--- src/rtl/bnn_pkg.sv ---
// bnn_pkg: shared FSM state codes, width helpers and ROM word field offsets for the BNN sample sequencer
package bnn_pkg;
  localparam logic [2:0] S_IDLE  = 3'd0;
  localparam logic [2:0] S_FETCH = 3'd1;
  localparam logic [2:0] S_LOAD  = 3'd2;
  localparam logic [2:0] S_RUN   = 3'd3;
  localparam logic [2:0] S_EMIT  = 3'd4;
  localparam logic [2:0] S_DONE  = 3'd5;
  localparam int FEAT_LSB = 0;
  function automatic int bits_for(input int n);
    return n < 2 ? 1 : $clog2(n);
  endfunction
  function automatic int label_lsb(input int feat_bits, input int feat_cnt);
    return feat_bits * feat_cnt;
  endfunction
endpackage

--- src/rtl/bnn_latency_timer.sv ---
// bnn_latency_timer: load sets count to LAT; while en counts down, expire pulses on the (LAT+1)th enabled cycle
module bnn_latency_timer
  import bnn_pkg::*;
#(
  parameter int LAT = 46
)(
  input  logic clk,
  input  logic rst,
  input  logic load,
  input  logic en,
  output logic expire
);
  localparam int W = bits_for(LAT + 1);
  logic [W-1:0] cnt;
  always_ff @(posedge clk) begin
    if (rst) cnt <= '0;
    else if (load) cnt <= W'(LAT);
    else if (en && cnt != '0) cnt <= cnt - W'(1);
  end
  assign expire = en && cnt == '0;
endmodule

--- src/rtl/bnn_sample_sequencer.sv ---
// bnn_sample_sequencer: fetches {label,features} from ROM, drives the classifier, emits per-sample results on res_valid/res_ready and keeps correct_cnt
module bnn_sample_sequencer
  import bnn_pkg::*;
#(
  parameter int FEAT_CNT   = 11,
  parameter int FEAT_BITS  = 4,
  parameter int HIDDEN_CNT = 40,
  parameter int CLASS_CNT  = 6,
  parameter int TEST_CNT   = 1000,
  localparam int LAT      = HIDDEN_CNT + CLASS_CNT,
  localparam int CLS_BITS = bits_for(CLASS_CNT),
  localparam int IDX_BITS = bits_for(TEST_CNT),
  localparam int CNT_BITS = bits_for(TEST_CNT + 1),
  localparam int FEAT_W   = FEAT_BITS * FEAT_CNT
)(
  input  logic                 clk,
  input  logic                 rst,
  input  logic                 start,
  output logic [IDX_BITS-1:0]  rom_addr,
  input  logic [CLS_BITS+FEAT_W-1:0] rom_data,
  output logic [FEAT_W-1:0]    clf_features,
  output logic                 clf_rst,
  input  logic [CLS_BITS-1:0]  clf_prediction,
  output logic                 res_valid,
  input  logic                 res_ready,
  output logic [IDX_BITS-1:0]  res_index,
  output logic [CLS_BITS-1:0]  res_pred,
  output logic                 res_correct,
  output logic [CNT_BITS-1:0]  correct_cnt,
  output logic                 busy,
  output logic                 done
);
  localparam int LABEL_LSB = label_lsb(FEAT_BITS, FEAT_CNT);
  logic [2:0] state;
  logic [IDX_BITS-1:0] idx;
  logic [CLS_BITS-1:0] label;
  logic expire;
  bnn_latency_timer #(.LAT(LAT)) u_timer (
    .clk(clk),
    .rst(rst),
    .load(state == S_LOAD),
    .en(state == S_RUN),
    .expire(expire)
  );
  always_ff @(posedge clk) begin
    if (rst) begin
      state        <= S_IDLE;
      idx          <= '0;
      label        <= '0;
      clf_features <= '0;
      res_pred     <= '0;
      res_correct  <= 1'b0;
      correct_cnt  <= '0;
    end else begin
      case (state)
        S_IDLE, S_DONE: if (start) begin
          idx         <= '0;
          correct_cnt <= '0;
          state       <= S_FETCH;
        end
        S_FETCH: state <= S_LOAD;
        S_LOAD: begin
          clf_features <= rom_data[FEAT_LSB +: FEAT_W];
          label        <= rom_data[LABEL_LSB +: CLS_BITS];
          state        <= S_RUN;
        end
        S_RUN: if (expire) begin
          res_pred    <= clf_prediction;
          res_correct <= clf_prediction == label;
          state       <= S_EMIT;
        end
        S_EMIT: if (res_ready) begin
          correct_cnt <= correct_cnt + CNT_BITS'(res_correct);
          state       <= idx == IDX_BITS'(TEST_CNT - 1) ? S_DONE : S_FETCH;
          if (idx != IDX_BITS'(TEST_CNT - 1)) idx <= idx + IDX_BITS'(1);
        end
        default: state <= S_IDLE;
      endcase
    end
  end
  assign rom_addr  = idx;
  assign res_index = idx;
  assign clf_rst   = !(state == S_RUN || state == S_EMIT);
  assign res_valid = state == S_EMIT;
  assign busy      = state == S_FETCH || state == S_LOAD || state == S_RUN || state == S_EMIT;
  assign done      = state == S_DONE;
endmodule

--- config.mk ---
export PLATFORM = ihp-sg13g2
export DESIGN_NAME = bnn_sample_sequencer
export DESIGN_NICKNAME = d
export VERILOG_FILES = /design/src/rtl/bnn_pkg.sv /design/src/rtl/bnn_latency_timer.sv /design/src/rtl/bnn_sample_sequencer.sv
export SDC_FILE = /design/constraint.sdc
export NUM_CORES = 1
export LEC_CHECK = 0
export BUFFER_PORTS_ARGS = -buffer_cell sg13g2_buf_4
export CAP_MARGIN = 10
export CORE_ASPECT_RATIO = 0.8
export CORE_MARGIN = 25
export CORE_UTILIZATION = 50
export DETAILED_ROUTE_END_ITERATION = 8
export PLACE_DENSITY = 0.81
export SETUP_SLACK_MARGIN = 0.5
export SLEW_MARGIN = 10
export SYNTH_ARGS = -nofsm -noshare
export SYNTH_HDL_FRONTEND = slang
export SYNTH_SLANG_ARGS = --single-unit
--- constraint.sdc ---
create_clock -name clk -period 1.8 [get_ports clk]
set_input_delay 0.18 -clock clk [delete_from_list [all_inputs] [get_ports clk]]
set_output_delay 0.18 -clock clk [all_outputs]
set_load 0.1 [all_outputs]
==> results by group <==
Critical path
  – CP Capture Type: register
  – Reg2reg start: state[0]$_SDFFE_PP0P_
  – CP Data Required Time: 2.01 ns
  – Reg-to-reg endpoint: res_index[8]$_SDFFE_PP0P_
  – CP max FO: 8
  – CP Data Arrival Time: 1.54 ns
  – Worst reg-to-reg setup slack: 0.47 ns
  – Worst Reg2Reg Path Length in Cells: 8
  – Startpoint class of the critical path: register
  – Crit path kind: reg2reg

Synthesis
  – Simple-gate area share of the yosys netlist: 22.7%
  – Cells after Synth: 414
  – Cell variety after synth: 33
  – Seq/Total Area, Yosys: 56.4%
  – Mux cell area share after synthesis: 0.783%
  – Yosys reg bits: 80
  – XOR/XNOR share of the synthesized area: 4.80%
  – Largest family of logic cells by synthesized area: simple AND/OR/NAND/NOR gates
  – Synth Area per Inst: 16.8 µm²
  – Synth Warn #: 1
  – Compound-Gate Fraction of Synth Area: 9.50%
  – Cell Area, Synth: 6950 µm²

Power and ir drop
  – Clock share of power: 22.0%
  – Sw Share: 29.7%
  – Sequential cell fraction of total power: 48.9%
  – Leakage power: 271 nW
  – Gate power share: 29.0%
  – Sw power: 1.67 mW
  – PD cells: 543 nW/µm²
  – Internal power: 3.97 mW
  – Worst vdd ir: 8690 µV

Timing
  – Fmax: 752 MHz
  – Fin crit share: 73.9%
  – Finish-stage setup viols: 0
  – Setup TNS: 0 ns
  – Post-layout min period: 1.33 ns
  – Layout Skew: 0.00335 ns
  – Least-Margin Pin Slew: 0.267 ns
  – Max-slew headroom: 89.3%
  – Pins over their fanout limit: 1
  – Fin. Hold Viols: 0
  – RSZ-0062 raised after global routing: true
  – Slew Limit Fails: 0

Floorplan
  – Cell Rows: 27
  – # Taps: 0
  – Core ar.: 13,400 µm²
  – Die width: 182 µm
  – Initial Utilization: 52.0%
  – Boundary Pins: 136
  – Die area: 28,300 µm²
  – Die Y: 155 µm

Drt
  – DRC: 0
  – Routed wl Metal3: 6870 µm
  – DRT iter0 DRCs: 236
  – Avg WL per Cell: 24.9 µm
  – Final wirelength: 17,100 µm
  – Vias: 3,551
  – WL Metal2: 9620 µm
  – Pre-antenna DRT Iters: 4
  – Via/cell ratio: 5.19
  – Metal4 WL post-DR: 580 µm
  – Routed Antenna Nets: 0

Layout
  – Area grow syn2layout: 49.2%
  – Antenna Diode Count: 0
  – Storage element area: 3940 µm²
  – Fraction of layout cells with a size suffix above 1: 30.4%
  – Multi-input gate area: 2730 µm²
  – Final cell count without fillers: 684
  – Fillers: 552
  – Nets: 725

Place
  – DP Wirelength: 13,200 µm
  – Gpl congestion: 0.594
  – Port Buffer Count: 135
  – Cell count after placement: 630

Run status
  – Status: complete, but fails checks
  – Violated checks: fanout limit

Global route
  – Gr ovfl total: 0
  – First-pass GRT wire length: 25,300 µm
  – Vias in the first global route: 3,651
  – Routing usage on Metal2: 21.2%
  – Initial antenna violation count: 0
  – Global Route Usage Sum: 7.96%
  – Largest net degree at the start of global routing: 17
  – Metal3 Use GR: 11.8%
  – Global Route Metal4 Usage: 0%
  – Top Usage Layer GRT: Metal2

CTS
  – Clock Tree Buf Depth: 2
  – CTS tree: done
  – H-Tree Depth: 4
  – CTS Buf Count: 17
  – Insertion delay to the later sink of the worst-skew pair: 0.33 ns
  – Clk sink count: 80
  – Root buf cell: buf_4
  – Clock transition at path regs: 0.04 ns

Worst hold path
  – Hold path start: rom_data[17]
  – Worst hold stages: 3
  – Min-Delay Path Class: in2reg
  – Hold path endpoint: clf_features[17]$_SDFFE_PP0P_

Run
  – Number of max-cap violations: 0
[cells by family after synthesis]
group | after synthesis
other | 1
muxes | 3
xor gates and xnor gates | 23
AOI/OAI and AO/OA | 71
and+or+nand+nor | 189
buffers and inverters | 47
DFF | 80
[layout by cell type (no fill, tap or decap), drive strengths merged]
cell | netlist | layout
buf | 36 | 219
nand2 | 108 | 108
tiehi | 1 | 80
dfrbpq | 80 | 80
a21oi | 62 | 62
nor2 | 30 | 30
xnor2 | 23 | 23
inv | 11 | 11
nor3 | 11 | 11
nor4 | 11 | 11
dlygate4sd3 | 0 | 8
nand2b | 7 | 7
o21ai | 6 | 6
nand3 | 5 | 5
nor2b | 5 | 5
mux2 | 3 | 3
or2 | 3 | 3
and2 | 2 | 2
nand4 | 2 | 2
or4 | 2 | 2
nand3b | 1 | 1
a21o | 1 | 1
a22oi | 1 | 1
or3 | 1 | 1
a221oi | 1 | 1
and3 | 1 | 1
[state kept, by name, summed over array words and instances, names as in the netlist]
| register | flops |
|---|---|
| clf_features | 44 |
| correct_cnt | 10 |
| res_correct | 1 |
| u_timer.cnt | 6 |
| res_pred | 3 |
| label | 3 |
| res_index | 10 |
| state | 3 |
[what timing repair did]
action | CTS | global route
setup buffers | 8 | 6
resized for setup | 11 | 21
hold endpoints to repair | 3 | 7
hold buffers | 1 | 7
endpoints found under the setup margin | 30 | 57
pin swaps | 3 | 3
[power by group through the flow]
stage                     logic [mW]  clock network [mW]  registers, mW
after floorplan                0.626                   0           3.22
after global placement          1.45                   0           2.77
after detailed placement        1.47                   0           2.78
after CTS                       1.53                1.27           2.76
after global routing            1.73                1.35           2.77
final                           1.64                1.24           2.76
[layout make-up]
cell class,count,area share (%)
clock buffers,32,4.83
inverters,11,0.594
multi-input cells,286,26.3
flip-flops and latches,80,38.0
tie cells,80,5.59
repair buffers,195,24.7
[routing by layer]
layer | share of wire (%) | up-vias
Metal2 | 56 | 1608
Metal4 | 3.4 | 0
Metal1 | - | 1859
Metal3 | 40 | 84
Metal5 | 0 | -
[worst max path at each step]
stage | from | end | slack (ns) | cells after the start
2_1_floorplan | state[0]$_SDFFE_PP0P_ | clf_rst | 0.54 | 4
3_3_place_gp | state[0]$_SDFFE_PP0P_ | res_index[7]$_SDFFE_PP0P_ | 0.47 | 7
3_5_place_dp | state[0]$_SDFFE_PP0P_ | res_index[6]$_SDFFE_PP0P_ | 0.34 | 7
4_1_cts | state[0]$_SDFFE_PP0P_ | busy | 0.50 | 4
5_1_grt | state[0]$_SDFFE_PP0P_ | res_index[2]$_SDFFE_PP0P_ | 0.42 | 8
6_report | state[0]$_SDFFE_PP0P_ | res_index[8]$_SDFFE_PP0P_ | 0.47 | 8
[cells in the mapped netlist (all sizes together)]
| master | count | area (µm²) |
|---|---|---|
| a221oi | 1 | 14.5 |
| nor2b | 5 | 49.0 |
| and2 | 2 | 18.1 |
| nor3 | 11 | 158 |
| a22oi | 1 | 10.8 |
| nand2b | 7 | 63.5 |
| nand4 | 2 | 21.8 |
| o21ai | 6 | 54.4 |
| inv | 11 | 61.7 |
| buf | 36 | 336 |
| and3 | 1 | 12.7 |
| xnor2 | 23 | 334 |
| or3 | 1 | 12.7 |
| nor2 | 30 | 218 |
| dfrbpq | 80 | 3920 |
| nor4 | 11 | 131 |
| nand2 | 108 | 784 |
| a21o | 1 | 12.7 |
| nand3b | 1 | 12.7 |
| or2 | 3 | 27.2 |
| a21oi | 62 | 568 |
| nand3 | 5 | 45.4 |
| mux2 | 3 | 54.4 |
| or4 | 2 | 29.0 |
| tiehi | 1 | 7.26 |
[stage by stage]
stage / worst slack (ns) / area (µm²) / power (mW) / hold slack (ns) / util, %
floorplan: 0.541 / 7560 / 3.84 / 0.286 / -
global placement: 0.467 / 9460 / 4.23 / 0.289 / 70.7
detailed placement: 0.341 / 9460 / 4.26 / 0.292 / 70.7
CTS: 0.503 / 10100 / 5.56 / 0.00306 / 75.5
global route: 0.423 / 10400 / 5.85 / 0.000124 / 77.6
finish: 0.470 / 10400 / 5.64 / 0.0191 / 77.6
[worst max-delay path: stages, from the launching register on]
cell	delay (ns)
dfrbpq_2	0.21
buf_8	0.09
nor2_2	0.08
buf_1	0.11
a22oi_1	0.18
buf_4	0.16
nor4_1	0.19
xnor2_1	0.13
nor2_1	0.05
(Power assumes the default switching activity.)
